File: src/rtl/uart_rx_pkg.sv
`default_nettype none
// ============================================================================
// Module   : uart_rx_pkg
// Brief    : Shared state encodings, default widths and parity constants for
//            the UART receive controller.
// Revision : 1.0
// ============================================================================
package uart_rx_pkg;

    localparam int DEF_DATA_WIDTH     = 8;
    localparam int DEF_PRESCALE_WIDTH = 5;

    localparam logic PAR_EVEN = 1'b0;
    localparam logic PAR_ODD  = 1'b1;

    typedef enum logic [2:0] {
        IDLE   = 3'd0,
        START  = 3'd1,
        DATA   = 3'd2,
        PARITY = 3'd3,
        STOP   = 3'd4
    } rx_state_e;

endpackage
`default_nettype wire

File: src/rtl/uart_rx_edge_bit_counter.sv
`default_nettype none
// ============================================================================
// Module   : uart_rx_edge_bit_counter
// Brief    : Oversampling edge counter with end-of-bit strobe and a data-bit
//            counter advanced on every end-of-bit.
// Revision : 1.0
// ============================================================================
module uart_rx_edge_bit_counter
    import uart_rx_pkg::*;
#(
    parameter int PRESCALE_WIDTH = DEF_PRESCALE_WIDTH,
    parameter int BIT_CNT_WIDTH  = 4
) (
    input  logic                      CLK,
    input  logic                      Reset,
    input  logic                      enable_i,
    input  logic                      edge_clr_i,
    input  logic                      bit_clr_i,
    input  logic [PRESCALE_WIDTH-1:0] prescale_i,
    output logic [PRESCALE_WIDTH-1:0] edge_count_o,
    output logic                      end_of_bit_o,
    output logic [BIT_CNT_WIDTH-1:0]  bit_count_o
);

    logic [PRESCALE_WIDTH-1:0] edge_q;
    logic [BIT_CNT_WIDTH-1:0]  bit_q;
    logic [PRESCALE_WIDTH-1:0] last_edge;

    assign last_edge    = prescale_i - PRESCALE_WIDTH'(1);
    assign end_of_bit_o = enable_i && !edge_clr_i && (edge_q == last_edge);
    assign edge_count_o = edge_q;
    assign bit_count_o  = bit_q;

    // A disabled counter sits at zero so the first enabled cycle is edge 0.
    always_ff @(posedge CLK or negedge Reset) begin
        if (!Reset) begin
            edge_q <= '0;
            bit_q  <= '0;
        end else begin
            if (!enable_i || edge_clr_i || end_of_bit_o) begin
                edge_q <= '0;
            end else begin
                edge_q <= edge_q + PRESCALE_WIDTH'(1);
            end

            if (bit_clr_i) begin
                bit_q <= '0;
            end else if (end_of_bit_o) begin
                bit_q <= bit_q + BIT_CNT_WIDTH'(1);
            end
        end
    end

endmodule
`default_nettype wire

File: src/rtl/uart_rx_ctrl.sv
`default_nettype none
// ============================================================================
// Module   : uart_rx_ctrl
// Brief    : UART receive controller around the RX data sampler: start check,
//            LSB-first deserialisation, optional parity and stop checks.
//            Optional break detection via UART_RX_BREAK_DETECT_EN.
// Revision : 1.0
// ============================================================================
module uart_rx_ctrl
    import uart_rx_pkg::*;
#(
    parameter int DATA_WIDTH     = DEF_DATA_WIDTH,
    parameter int PRESCALE_WIDTH = DEF_PRESCALE_WIDTH
) (
    input  logic                      CLK,
    input  logic                      Reset,
    input  logic                      S_Data,
    input  logic [PRESCALE_WIDTH-1:0] Prescale,
    input  logic                      PAR_EN,
    input  logic                      PAR_TYP,
    input  logic                      sampled,
    input  logic                      Sampled_bit,
    output logic [PRESCALE_WIDTH-1:0] edge_count,
    output logic                      S_EN,
    output logic [DATA_WIDTH-1:0]     P_DATA,
    output logic                      Data_Valid,
    output logic                      Par_err,
    output logic                      Stop_err
`ifdef UART_RX_BREAK_DETECT_EN
    ,
    output logic                      Break_det
`endif
);

    localparam int                     BIT_CNT_WIDTH = $clog2(DATA_WIDTH + 1);
    localparam logic [BIT_CNT_WIDTH-1:0] LAST_BIT    = BIT_CNT_WIDTH'(DATA_WIDTH - 1);

    rx_state_e                 state_q;
    logic [DATA_WIDTH-1:0]     shift_q;
    logic [PRESCALE_WIDTH-1:0] prescale_q;
    logic                      par_en_q;
    logic                      par_typ_q;
    logic                      par_fail_q;

    logic                      start_block;
    logic                      start_edge;
    logic                      false_start;
    logic                      end_of_bit;
    logic [BIT_CNT_WIDTH-1:0]  bit_count;

    assign start_edge  = (state_q == IDLE) && !S_Data && !start_block;
    assign S_EN        = (state_q != IDLE) || start_edge;
    assign false_start = (state_q == START) && sampled && Sampled_bit;

    uart_rx_edge_bit_counter #(
        .PRESCALE_WIDTH (PRESCALE_WIDTH),
        .BIT_CNT_WIDTH  (BIT_CNT_WIDTH)
    ) u_counter (
        .CLK          (CLK),
        .Reset        (Reset),
        .enable_i     (S_EN),
        .edge_clr_i   (false_start),
        .bit_clr_i    (state_q != DATA),
        .prescale_i   (prescale_q),
        .edge_count_o (edge_count),
        .end_of_bit_o (end_of_bit),
        .bit_count_o  (bit_count)
    );

    always_ff @(posedge CLK or negedge Reset) begin
        if (!Reset) begin
            state_q    <= IDLE;
            shift_q    <= '0;
            prescale_q <= '0;
            par_en_q   <= 1'b0;
            par_typ_q  <= 1'b0;
            par_fail_q <= 1'b0;
            P_DATA     <= '0;
            Data_Valid <= 1'b0;
            Par_err    <= 1'b0;
            Stop_err   <= 1'b0;
        end else begin
            Data_Valid <= 1'b0;
            case (state_q)
                IDLE: begin
                    if (start_edge) begin
                        state_q    <= START;
                        prescale_q <= Prescale;
                        par_en_q   <= PAR_EN;
                        par_typ_q  <= PAR_TYP;
                        par_fail_q <= 1'b0;
                        Par_err    <= 1'b0;
                        Stop_err   <= 1'b0;
                    end
                end
                START: begin
                    if (false_start) begin
                        state_q <= IDLE;
                    end else if (end_of_bit) begin
                        state_q <= DATA;
                    end
                end
                DATA: begin
                    if (sampled) begin
                        shift_q <= {Sampled_bit, shift_q[DATA_WIDTH-1:1]};
                    end
                    if (end_of_bit && (bit_count == LAST_BIT)) begin
                        state_q <= par_en_q ? PARITY : STOP;
                    end
                end
                PARITY: begin
                    if (sampled) begin
                        par_fail_q <= Sampled_bit ^ (^shift_q) ^ (par_typ_q == PAR_ODD);
                    end
                    if (end_of_bit) begin
                        state_q <= STOP;
                    end
                end
                STOP: begin
                    if (sampled) begin
                        Stop_err <= ~Sampled_bit;
                        Par_err  <= par_en_q & par_fail_q;
                        if (Sampled_bit && !(par_en_q && par_fail_q)) begin
                            P_DATA     <= shift_q;
                            Data_Valid <= 1'b1;
                        end
                    end
                    // Leaving on the last edge lets a start bit follow with no gap.
                    if (end_of_bit) begin
                        state_q <= IDLE;
                    end
                end
                default: state_q <= IDLE;
            endcase
        end
    end

`ifdef UART_RX_BREAK_DETECT_EN
    logic                      brk_now;
    logic                      brk_seen_q;
    logic                      brk_wait_q;
    logic [PRESCALE_WIDTH-1:0] brk_idle_q;
    logic [PRESCALE_WIDTH-1:0] brk_last;

    assign brk_now     = (state_q == STOP) && sampled && !Sampled_bit && (shift_q == '0);
    assign brk_last    = prescale_q - PRESCALE_WIDTH'(1);
    assign start_block = brk_wait_q;

    // After a break the line must rest high for a full bit before re-arming.
    always_ff @(posedge CLK or negedge Reset) begin
        if (!Reset) begin
            Break_det  <= 1'b0;
            brk_seen_q <= 1'b0;
            brk_wait_q <= 1'b0;
            brk_idle_q <= '0;
        end else begin
            Break_det <= brk_now;
            if (brk_now) begin
                brk_seen_q <= 1'b1;
            end
            if ((state_q == STOP) && end_of_bit) begin
                brk_seen_q <= 1'b0;
                if (brk_seen_q || brk_now) begin
                    brk_wait_q <= 1'b1;
                    brk_idle_q <= '0;
                end
            end else if ((state_q == IDLE) && brk_wait_q) begin
                if (!S_Data) begin
                    brk_idle_q <= '0;
                end else if (brk_idle_q == brk_last) begin
                    brk_wait_q <= 1'b0;
                    brk_idle_q <= '0;
                end else begin
                    brk_idle_q <= brk_idle_q + PRESCALE_WIDTH'(1);
                end
            end
        end
    end
`else
    assign start_block = 1'b0;
`endif

endmodule
`default_nettype wire

File: config.mk
export PLATFORM = asap7
export DESIGN_NAME = uart_rx_ctrl
export DESIGN_NICKNAME = d
export VERILOG_FILES = /design/src/rtl/uart_rx_pkg.sv /design/src/rtl/uart_rx_edge_bit_counter.sv /design/src/rtl/uart_rx_ctrl.sv
export SDC_FILE = /design/constraint.sdc
export NUM_CORES = 1
export LEC_CHECK = 0
export BUFFER_PORTS_ARGS = -buffer_cell BUFx2_ASAP7_75t_R
export CORE_ASPECT_RATIO = 0.6
export CORE_MARGIN = 1.2
export CORE_UTILIZATION = 58
export CORNER = BC
export DETAILED_ROUTE_END_ITERATION = 6
export GPL_TIMING_DRIVEN = 1
export PLACE_DENSITY = 0.89
export SLEW_MARGIN = 20
export SYNTH_ARGS = -nofsm -noshare
export SYNTH_HDL_FRONTEND = slang
export SYNTH_HIERARCHICAL = 1
export SYNTH_MINIMUM_KEEP_SIZE = 0
export SYNTH_SLANG_ARGS = --single-unit
File: constraint.sdc
# times in ps, capacitances in fF
create_clock -name CLK -period 283 [get_ports CLK]
set_input_delay 0 -clock CLK [delete_from_list [all_inputs] [get_ports CLK]]
set_output_delay 0 -clock CLK [all_outputs]
set_load 0.5 [all_outputs]
Yosys cells after proc, flatten, opt, wreduce, memory -nomap -nowiden
Index checks and enable logic that the tools add are counted.

storage, ports and cells
  register bits = 39
  output and inout port bits = 17

operators by class
  add/subtract/negate cells = 3
  eq/ne operators = 14
  muxes and demuxes = 21
  bitwise operators = 4
  reduce and logical (&&, ||, !) cells = 27

operators by type and width
  kind                                                                   number
  3-bit 2-to-1 mux                                                       7
  3-bit case mux with 5 select lines                                     1
  2-bit != test, second input constant                                   5
  3-bit AND reduction                                                    3
  1-bit logical AND                                                      8
  4-bit 2-to-1 mux                                                       2
  8-bit parity                                                           1
  1-bit 2-to-1 mux                                                       7
  3-bit by 2-bit equality test with 1-bit output, second input constant  2
  3-bit by 2-bit != test with 1-bit output, second input constant        2
  1-bit case mux with 2 select lines                                     3
  2-bit nonzero test                                                     3
  5-bit by 1-bit adder with 5-bit output, second input constant          1
  5-bit equality test                                                    1
  5-bit 2-to-1 mux                                                       1
  5-bit AND reduction                                                    1
  5-bit by 1-bit subtractor with 5-bit output, second input constant     1
  4-bit by 1-bit adder with 4-bit output, second input constant          1
  4-bit by 3-bit equality test with 1-bit output, second input constant  1
  1-bit logical NOT                                                      4
  2-bit AND reduction                                                    2
  3-bit by 1-bit equality test with 1-bit output, second input constant  1
  3-bit equality test, second input constant                             1
  3-bit logical NOT                                                      1
  other kinds (6)                                                        9

Logic depth before layout (Yosys ltp)
Gate-level depths: netlist of run 1.

  depth in word-level cells = 9
  gate-level depth with buffers = 12
  mapped depth without buffers = 9

Hierarchy
Netlist of run 1, hierarchy kept.

by module, submodules not included
  module                    instances  cells an instance  area an instance (um^2)
  uart_rx_ctrl              1          151                22.672
  uart_rx_edge_bit_counter  1          66                 9.171

Worst setup path before layout of run 1
OpenSTA, ideal clock, no wires.

  kind = register to register
  start point = register state_q[0]
  end point = register state_q[1]
  library setup time = 14.6 ps
  data arrival time = 254.1 ps
  data required time = 268.4 ps
  slack = 14.3 ps
  cell stages (with the launch flop) = 13
  buffers on the path = 3
  period minus slack after synthesis = 268.7 ps
  cells stage by stage = DFFASRHQNx1 -> BUFx6f -> AND3x1 -> BUFx6f -> NAND2x2 -> INVx1 -> NOR2x1 -> OA211x2 -> BUFx6f -> AO221x1 -> OA211x2 -> INVx1 -> AO21x2

on the way
  elaborated cells between the ends (all ways) = 22
  those cells by class = 9 x eq/ne; 2 x mux; 11 x reduce/logical

RTL lines
  item                                    line                            text
  start, declared                         uart_rx_ctrl.sv:38              rx_state_e state_q;
  start signal, assigned                  uart_rx_ctrl.sv:108             state_q <= par_en_q ? PARITY : STOP;
  3-bit logical NOT                       uart_rx_ctrl.sv:51              assign start_edge = (state_q == IDLE) && !S_Data && !start_block;
  1-bit logical AND                       uart_rx_ctrl.sv:51
  1-bit logical OR *                      uart_rx_ctrl.sv:52              assign S_EN = (state_q != IDLE) || start_edge;
  named net S_EN                          uart_rx_ctrl.sv:24              output logic S_EN,
  1-bit logical AND * (2 in series)       uart_rx_edge_bit_counter.sv:30  assign end_of_bit_o = enable_i && !edge_clr_i && (edge_q == last_edge);
  named net end_of_bit                    uart_rx_ctrl.sv:48              logic end_of_bit;
  1-bit logical AND                       uart_rx_ctrl.sv:107             if (end_of_bit && (bit_count == LAST_BIT)) begin
  2-bit != test (no source line)          --
  5-bit AND reduction (no source line) *  --

Mark *: on every way through the listed nets, which the timed path passes. The rest lies on a longest branch.
A chain may end at the register's enable or synchronous reset.

Worst setup path in the final report of run 1
  start point = register state_q[1]
  end point = register state_q[1]

on the way
  longest elaborated chain between the ends = 9
  elaborated cells between the ends (all ways) = 22
  those cells by class = 9 x eq/ne; 2 x mux; 11 x reduce/logical

RTL lines
  item                                            line                            text
  3-bit by 1-bit equality test with 1-bit output  uart_rx_ctrl.sv:53              assign false_start = (state_q == START) && sampled && Sampled_bit;
  1-bit logical AND (2 in series)                 uart_rx_ctrl.sv:53
  1-bit logical NOT                               uart_rx_edge_bit_counter.sv:30
  1-bit logical AND * (2 in series)               uart_rx_edge_bit_counter.sv:30
  named net end_of_bit                            uart_rx_ctrl.sv:48
  1-bit logical AND                               uart_rx_ctrl.sv:107
  2-bit != test (no source line)                  --
  5-bit AND reduction (no source line) *          --

Marked as above.

==> results of run 1 <==
## registers in the layout (all words and copies together), names as in the netlist, 3 cells and up
signal / flops
shift_q: 8
u_counter/edge_count_o: 5
prescale_q: 5
u_counter/bit_count_o: 4
P_DATA: 8
state_q: 3
## worst min-delay path: stages
cell,delay (ps)
BUFx2,11
BUFx2,16
BUFx2,17
AO21x1,15
## metal layers
layer  share of wire (%)  vias to the layer above  track usage, %  wire (um)
M6                     0                        0               0          0
M4                    11                       26            2.55         65
M3                    47                      159            14.5        277
M7                     0                        -               0          0
M5                   4.1                        0            2.88         24
M2                    37                     1192            18.2        219
M1                     -                      840               -          -
## cell usage in the layout (no fill, tap or decap), types with 7 or more instances in the layout
master       instances
AND2x2              15
AND3x1               9
AO21x1              11
AOI21x1              7
BUFx2               62
DFFASRHQNx1         39
INVx1               38
NAND2x1             15
OA21x2              12
TIEHIx1             39
XNOR2x2             14
## cells in the mapped netlist, drive strengths merged
library cell  count  area share, %
NOR2              6            1.8
AND3             10            2.8
OR4               3           0.96
BUF               8            3.1
AND5              1           0.37
NAND2            16            4.6
AO21             13            3.7
OAI22             2           0.92
OA211             5            1.8
AND2             16            4.6
AND4              4            1.4
TIEHI             2           0.27
OR2               2           0.55
AO221             1           0.46
XNOR2            16            8.2
XOR2              3            1.6
OAI21             4            1.5
NOR3              2            1.4
DFFASRHQN        39             46
OA21             12            3.8
INV              38            5.2
OR5               1           0.37
OR3               6            1.7
AOI21             7            2.6
## final cells by class
cell class	count	area, um^2
clock inverter	2	0.190
timing repair buffer	60	4.42
clock buffer	6	0.539
sequential	39	14.8
multi-input combinational	130	14.3
fill	248	12.5
tie	39	1.71
tap	40	1.17
inverter	38	1.66
## final timing paths
path / from / to / slack, ps / cells after the start
worst max-delay path: state_q[1] / state_q[1] / 15 / 9
worst min-delay path: Sampled_bit / shift_q[7] / 4 / 4
worst max register to register: state_q[1] / state_q[1] / 15 / 9
worst min register to register: Par_err / Par_err / 40 / 1
max in group asynchronous: Reset / P_DATA[5] / 239 / 4
min in group asynchronous: Reset / P_DATA[6] / 9 / 4
## power groups by stage
stage	Combinational, uW	Clock [uW]	Sequential [uW]
detailed placement	563	0	374
global placement	554	0	371
global route	614	128	374
CTS	584	122	368
floorplan	511	0	357
finish	590	122	368
## cells by family after synthesis
logic type / Yosys count / share of synthesized area [%]
flip-flops: 39 / 46.4
AND/OR/NAND/NOR: 67 / 20.5
buffers and inverters: 46 / 8.33
AO/OA/AOI/OAI: 44 / 14.7
XOR/XNOR: 19 / 9.71
other: 2 / 0.275
## stage by stage
step / setup WS (ps) / util (%) / instance area (um^2) / total power (uW)
floorplan: 14.3 / - / 33.5 / 869
global placement: 29.2 / 70.0 / 35.9 / 926
detailed placement: 21.5 / 70.0 / 35.9 / 937
CTS: 19.1 / 74.9 / 38.4 / 1070
global route: 8.35 / 75.6 / 38.8 / 1120
finish: 14.9 / 75.6 / 38.8 / 1080
## timing repair
| action | 4_1_cts | 5_1_grt |
|---|---|---|
| hold buffers | 24 | 5 |
| endpoints found under the setup margin | 0 | 0 |
| hold endpoints to repair | 55 | 9 |
==> metrics.md, run 1 <==
| Metric | Value |
|---|---|
| Die extent in y | 8.14 um |
| CP max stage cell | DFFASRHQNx1 |
| TritonCTS clock tree | built |
| Clock Tree Root | BUFx2 |
| Final setup viols | 0 |
| CP top delay family | compound AO/OA/AOI/OAI gates |
| Combinational Power Share | 54.6% |
| Die width | 12.0 um |
| RSZ-0062 raised after global routing | false |
| Post-DP HPWL | 431 um |
| Number of port buffers | 28 |
| Synth Cell Area | 31.8 um^2 |
| Skew final | 4.42 ps |
| Hold Slack | 4.31 ps |
| Final net count | 325 |
| Clock transition at path regs | 28 ps |
| DR pass1 iterations | 4 |
| Clock Sinks | 39 |
| Share of cells above drive strength 1 | 40.8% |
| NetSw | 408 uW |
| Via density | 6.26 |
| Die Footprint | 97.4 um^2 |
| HP Class | primary input to register |
| Sequence of cells on the critical path | AND3x1 > NAND2x2 > INVx1 > NOR2x1 > OA211x2 > AO221x1 > OA211x2 > INVx1 > AO21x2 |
| Largest net degree at the start of global routing | 40 |
| #FFs+latches synth | 39 |
| Avg Cell Area, Syn | 0.147 um^2 |
| Worst slew pin tran | 140 ps |
| Number of global-route vias before repair | 2016 |
| Register area share after synthesis | 46.4% |
| Placed instance count | 317 |
| Drt total wl | 587 um |
| Max-slew headroom | 56.4% |
| Vias after detailed routing | 2217 |
| Final worst-path cycle share | 94.7% |
| Residual DRC | 0 |
| Power per cell area | 27800 mW/mm^2 |
| Crit path capture type | register |
| Synth unique cells | 35 |
| GPL Wtd Cong | 0.567 |
| Status | finished, final reports clean |
| Max Cap Violations | 0 |
| Final TNS setup | 0 ps |
| H-tree depth | 2 |
| Area Growth Syn to Fin | 21.8% |
| Longest Clk Path Bufs | 2 |
| Setup bufs post-CTS | 0 |
| Ports | 29 |
| Antenna Cells | 0 |
| Worst vdd ir | 0.0100 V |
| Final hold vios | 0 |
| Routed Antenna Nets | 0 |
| First-pass GRT wire length | 949 um |
| Post_cts resized | 0 |
| Routed len/inst | 1.66 um |
| Seq pwr share | 34.1% |
| Ys Warns | 33 |
| Core ar. | 51.3 um^2 |
| Iter 0 DRT Violations | 83 |
| Cell count after synthesis | 217 |
| Critical-path maximum fanout | 10 |
| Clock power frac | 11.3% |
| Skew-Pair Late Insertion Delay | 41 ps |
| Final std cells w/o fill | 354 |
| Static Leak | 0.0198 uW |
| Post-route minimum period | 268 ps |
| Switching part of the total | 37.8% |
| GRT Total Usage | 7.73% |
| Starting density of the core | 62.0% |
| P_int | 672 uW |
| WP data required | 313 ps |
| Setup crit start kind | register |
| Largest stage delay, worst path | 68 ps |
| Critical path type | register to register |
| # rows | 20 |
| Total gr overflow | 0 |
| Total CTS buffers | 5 |
| Crit path arrival time | 299 ps |
| Max-slew violation count | 0 |
| Peak Freq | 3730 MHz |
| Critical path buffer and inverter count | 2 |
(Power assumes the default switching activity.)
==> inputs of run 2 (changes only) <==
--- a/config.mk
+++ b/config.mk
@@ -5,7 +5,7 @@
 export SDC_FILE = /design/constraint.sdc
 export NUM_CORES = 1
 export LEC_CHECK = 0
-export BUFFER_PORTS_ARGS = -buffer_cell BUFx2_ASAP7_75t_R
+export BUFFER_PORTS_ARGS = -buffer_cell BUFx4_ASAP7_75t_R
 export CORE_ASPECT_RATIO = 0.6
 export CORE_MARGIN = 1.2
 export CORE_UTILIZATION = 58
==> metrics.md, run 2 (synthesized netlist as in run 1, its figures left out) <==
| Metric | Value |
|---|---|
| Post-route minimum period | 269 ps |
| Post_cts resized | 0 |
| Core ar. | 51.3 um^2 |
| # rows | 20 |
| Setup crit start kind | register |
| Area Growth Syn to Fin | 22.5% |
| CP max stage cell | DFFASRHQNx1 |
| Register Area | 14.8 um^2 |
| Static Leak | 0.0203 uW |
| Crit path arrival time | 296 ps |
| Clock Tree Root | BUFx2 |
| Worst slew pin tran | 136 ps |
| Largest stage delay, worst path | 62 ps |
| Max-slew violation count | 0 |
| Via density | 6.24 |
| First-pass GRT wire length | 921 um |
| Clock transition at path regs | 31 ps |
| Clock Sinks | 39 |
| Vias after detailed routing | 2159 |
| Setup Slack @ Placement | 23.0 ps |
| Design area | 39.0 um^2 |
| Status | finished, final reports clean |
| GRT Total Usage | 7.45% |
| Number of global-route vias before repair | 2018 |
| DR pass1 iterations | 4 |
| Sequence of cells on the critical path | INVx1 > AND5x1 > NOR2x1 > OA211x2 > AO221x1 > OA211x2 > INVx1 > AO21x2 |
| Ports | 29 |
| HP Class | primary input to asynchronous set/reset pin |
| Regs by FF count | P_DATA x8, shift_q x8 |
| TritonCTS clock tree | built |
| Iter 0 DRT Violations | 61 |
| Post-DP HPWL | 405 um |
| Commonest cells after routing, fill and taps aside | 39 x DFFASRHQNx1, 39 x TIEHIx1, 38 x INVx1 |
| Final WS setup | 14.3 ps |
| Skew final | 4.83 ps |
| Antenna Cells | 0 |
| Worst r2r path cells | 8 |
| Share of cells above drive strength 1 | 39.2% |
| Skew-Pair Late Insertion Delay | 41 ps |
| Routed Antenna Nets | 0 |
| Max-slew headroom | 57.6% |
| Multi-input gate area | 14.3 um^2 |
| Final net count | 317 |
| Final TNS setup | 0 ps |
| Peak Freq | 3720 MHz |
| Max Cap Violations | 0 |
| Final hold vios | 0 |
| Die extent in y | 8.14 um |
| Final setup viols | 0 |
| Starting density of the core | 62.0% |
| H-tree depth | 2 |
| Drt total wl | 554 um |
| Worst vdd ir | 0.0106 V |
| Power per cell area | 28000 mW/mm^2 |
| Post-Place Cell Area | 36.8 um^2 |
| FILL cells | 256 |
| Crit path capture type | register |
| Longest Clk Path Bufs | 2 |
| Residual DRC | 0 |
| Number of port buffers | 28 |
| RSZ-0062 raised after global routing | false |
| Critical-path maximum fanout | 7 |
| Final worst-path cycle share | 95.0% |
| Total gr overflow | 0 |
| GPL Wtd Cong | 0.573 |
| WP data required | 310 ps |
| Die Footprint | 97.4 um^2 |
| Critical path type | register to register |
| Die width | 12.0 um |
| Routed len/inst | 1.60 um |
| Total CTS buffers | 5 |
| Largest net degree at the start of global routing | 40 |
[run 2: cell count changes in the layout (fill, tap and decap cells not counted), sizes merged]
cell / change
BUF: -8
[run 2: path summary, 6_finish.rpt]
check / start / end / slack, ps
setup / recovery: state_q[0] / state_q[2] / 14
hold / removal: Reset / Data_Valid / 2
setup reg to reg: state_q[0] / state_q[2] / 14
hold reg to reg: Par_err / Par_err / 41
max in group asynchronous: Reset / par_typ_q / 247
min in group CLK: S_Data / prescale_q[3] / 2
[run 2: where the power goes]
part	switching [uW]	total (uW)	leakage (uW)	internal (uW)
clock network	75.1	120	0.000500	45.0
registers	75.4	370	0.00444	295
logic	247	601	0.0154	353
[run 2: metrics by stage]
step	power [uW]	cells	utilization [%]	hold WS, ps
after floorplan	869	254	-	-16.9
after detailed placement	961	317	71.6	13.5
after CTS	1090	346	76.0	1.12
after global routing	1130	346	76.0	2.17
after global placement	952	317	71.6	14.7
final	1090	346	76.0	2.18
[run 2: cell type report]
type | count | area share [%]
sequential | 39 | 37.9
multi-input combinational | 130 | 36.7
timing repair buffer | 52 | 11.9
tie | 39 | 4.37
inverter | 38 | 4.26
tap | 40 | 2.99
clock buffer | 6 | 1.38
clock inverter | 2 | 0.449
[run 2: per-layer routing]
layer  vias up  wire, um  GRT usage (%)
M5           0        21           2.88
M4          26        60           2.80
M2        1164       214           18.0
M3         143       257           13.3
M1         826         -              -
M7           -         0              0
M6           0         0              0
[run 2: repair_timing]
item,4_1_cts,5_1_grt
hold buffers,21,0
setup buffers,0,0
hold endpoints to repair,48,0
setup endpoints to repair,0,0
[run 2: worst max-delay path, delay by kind of cell, from the launching register on]
kind / cells / cell delay, ps
AO/OA/AOI/OAI: 4 / 112
flip-flops: 1 / 62
AND/OR/NAND/NOR: 2 / 51
buffers and inverters: 2 / 27
==> inputs of run 3 (changes only) <==
--- a/config.mk
+++ b/config.mk
@@ -8,11 +8,12 @@
 export BUFFER_PORTS_ARGS = -buffer_cell BUFx4_ASAP7_75t_R
 export CORE_ASPECT_RATIO = 0.6
 export CORE_MARGIN = 1.2
-export CORE_UTILIZATION = 58
+export CORE_UTILIZATION = 60
 export CORNER = BC
+export CTS_BUF_LIST = BUFx2_ASAP7_75t_R BUFx4_ASAP7_75t_R BUFx8_ASAP7_75t_R
 export DETAILED_ROUTE_END_ITERATION = 6
 export GPL_TIMING_DRIVEN = 1
-export PLACE_DENSITY = 0.89
+export PLACE_DENSITY = 0.91
 export SLEW_MARGIN = 20
 export SYNTH_ARGS = -nofsm -noshare
 export SYNTH_HDL_FRONTEND = slang
==> constraint.sdc (replaced) <==
# times in ps, capacitances in fF
create_clock -name CLK -period 272 [get_ports CLK]
set_input_delay 0 -clock CLK [delete_from_list [all_inputs] [get_ports CLK]]
set_output_delay 0 -clock CLK [all_outputs]
set_load 0.5 [all_outputs]
==> metrics.md, run 3 (synthesized netlist as in run 1, its figures left out) <==
| Metric | Value |
|---|---|
| Status | finished, final reports clean |
| Clock Tree Root | BUFx2 |
| Max-slew headroom | 58.0% |
| Core ar. | 50.4 um^2 |
| Residual DRC | 0 |
| Critical-path maximum fanout | 8 |
| GPL Wtd Cong | 0.571 |
| Final worst-path cycle share | 97.6% |
| Total gr overflow | 0 |
| RSZ-0062 raised after global routing | false |
| Die extent in y | 8.04 um |
| Area Growth Syn to Fin | 22.6% |
| Number of port buffers | 28 |
| Final net count | 319 |
| Routed Antenna Nets | 0 |
| Iter 0 DRT Violations | 49 |
| Post_cts resized | 0 |
| H-tree depth | 2 |
| Post-Place Cell Area | 36.9 um^2 |
| HP Class | primary input to asynchronous set/reset pin |
| Die Footprint | 94.9 um^2 |
| Post-route minimum period | 266 ps |
| GRT Total Usage | 7.96% |
| Share of cells above drive strength 1 | 39.6% |
| Final TNS setup | 0 ps |
| Worst vdd ir | 0.0111 V |
| FILL cells | 230 |
| Total CTS buffers | 5 |
| WP data required | 298 ps |
| First-pass GRT wire length | 979 um |
| Antenna Cells | 0 |
| Skew final | 3.98 ps |
| Drt total wl | 595 um |
| # rows | 20 |
| Number of global-route vias before repair | 2099 |
| Routed len/inst | 1.71 um |
| Largest net degree at the start of global routing | 40 |
| Regs by FF count | P_DATA x8, shift_q x8 |
| Clock Sinks | 39 |
| Static Leak | 0.0204 uW |
| Final hold vios | 0 |
| Crit path arrival time | 292 ps |
| Power per cell area | 28800 mW/mm^2 |
| Via density | 6.49 |
| Skew-Pair Late Insertion Delay | 40 ps |
| Setup crit start kind | register |
| TritonCTS clock tree | built |
| Peak Freq | 3770 MHz |
| Design area | 39.0 um^2 |
| Starting density of the core | 63.1% |
| Commonest cells after routing, fill and taps aside | 39 x DFFASRHQNx1, 39 x TIEHIx1, 38 x INVx1 |
| Crit path capture type | register |
| CTS Hold Buffers Added | 20 |
| Max Cap Violations | 0 |
| DR pass1 iterations | 4 |
| Longest Clk Path Bufs | 2 |
| Critical path type | register to register |
| Clock transition at path regs | 27 ps |
| Post-DP HPWL | 427 um |
| Ports | 29 |
| Max-slew violation count | 0 |
| Die width | 11.8 um |
| Vias after detailed routing | 2257 |
| Worst r2r path cells | 9 |
| Final setup viols | 0 |
| Worst slew pin tran | 134 ps |
| Setup bufs post-CTS | 0 |
==> run 3: cell types whose count changed in the layout (fill, tap and decap cells not counted) <==
cell and delta:
BUFx3 +2, BUFx2 +1, BUFx8 -1, INVx2 +1, INVx3 -1, INVx4 +1, INVx5 -1
==> run 3: stage by stage <==
step / utilization [%] / hold slack, ps / setup slack, ps / total power [uW] / instances
finish: 77.4 / 3.87 / 6.43 / 1120 / 348
global placement: 73.2 / 14.3 / 21.4 / 995 / 319
floorplan: - / -16.9 / 3.28 / 904 / 254
CTS: 77.3 / 0.865 / 11.3 / 1120 / 347
detailed placement: 73.2 / 14.3 / 17.2 / 1010 / 319
global route: 77.4 / 3.86 / 1.33 / 1160 / 348
==> run 3: worst paths after layout <==
check / endpoint / slack, ps / start
min: Data_Valid / 4 / Reset
min reg2reg: Par_err / 41 / Par_err
max: state_q[2] / 6 / state_q[0]
max reg2reg: state_q[2] / 6 / state_q[0]
min in group CLK: shift_q[0] / 5 / sampled
max in group asynchronous: prescale_q[1] / 235 / Reset
==> run 3: area by class of cell <==
type,instances,area [um^2],share of cell area [%]
inverter,38,1.66,4.26
tie,39,1.71,4.37
tap,40,1.17,2.99
timing repair buffer,54,4.83,12.4
multi-input combinational,130,14.3,36.7
clock inverter,2,0.146,0.373
clock buffer,6,0.437,1.12
sequential,39,14.8,37.9
==> run 3: critical path: stages, from the launching register on <==
cell and delay [ps]:
DFFASRHQNx1 50, BUFx3 24, INVx1 10, AND5x1 31
NOR2x1 8, OA211x2 36, AO221x1 30, OA211x2 31
INVx1 14, AO21x2 18
==> run 3: metal layers <==
metal,track usage (%),wire length (um)
M7,0,0
M6,0,0
M5,2.56,20
M4,2.55,75
M3,15.0,290
M2,19.1,208
==> run 3: power by group <==
group / switching (uW) / internal, uW / leakage (uW) / total, uW
Clock: 73.4 / 33.2 / 0.000359 / 107
Sequential: 68.7 / 307 / 0.00444 / 376
Combinational: 275 / 368 / 0.0156 / 643
Total: 417 / 708 / 0.0204 / 1120
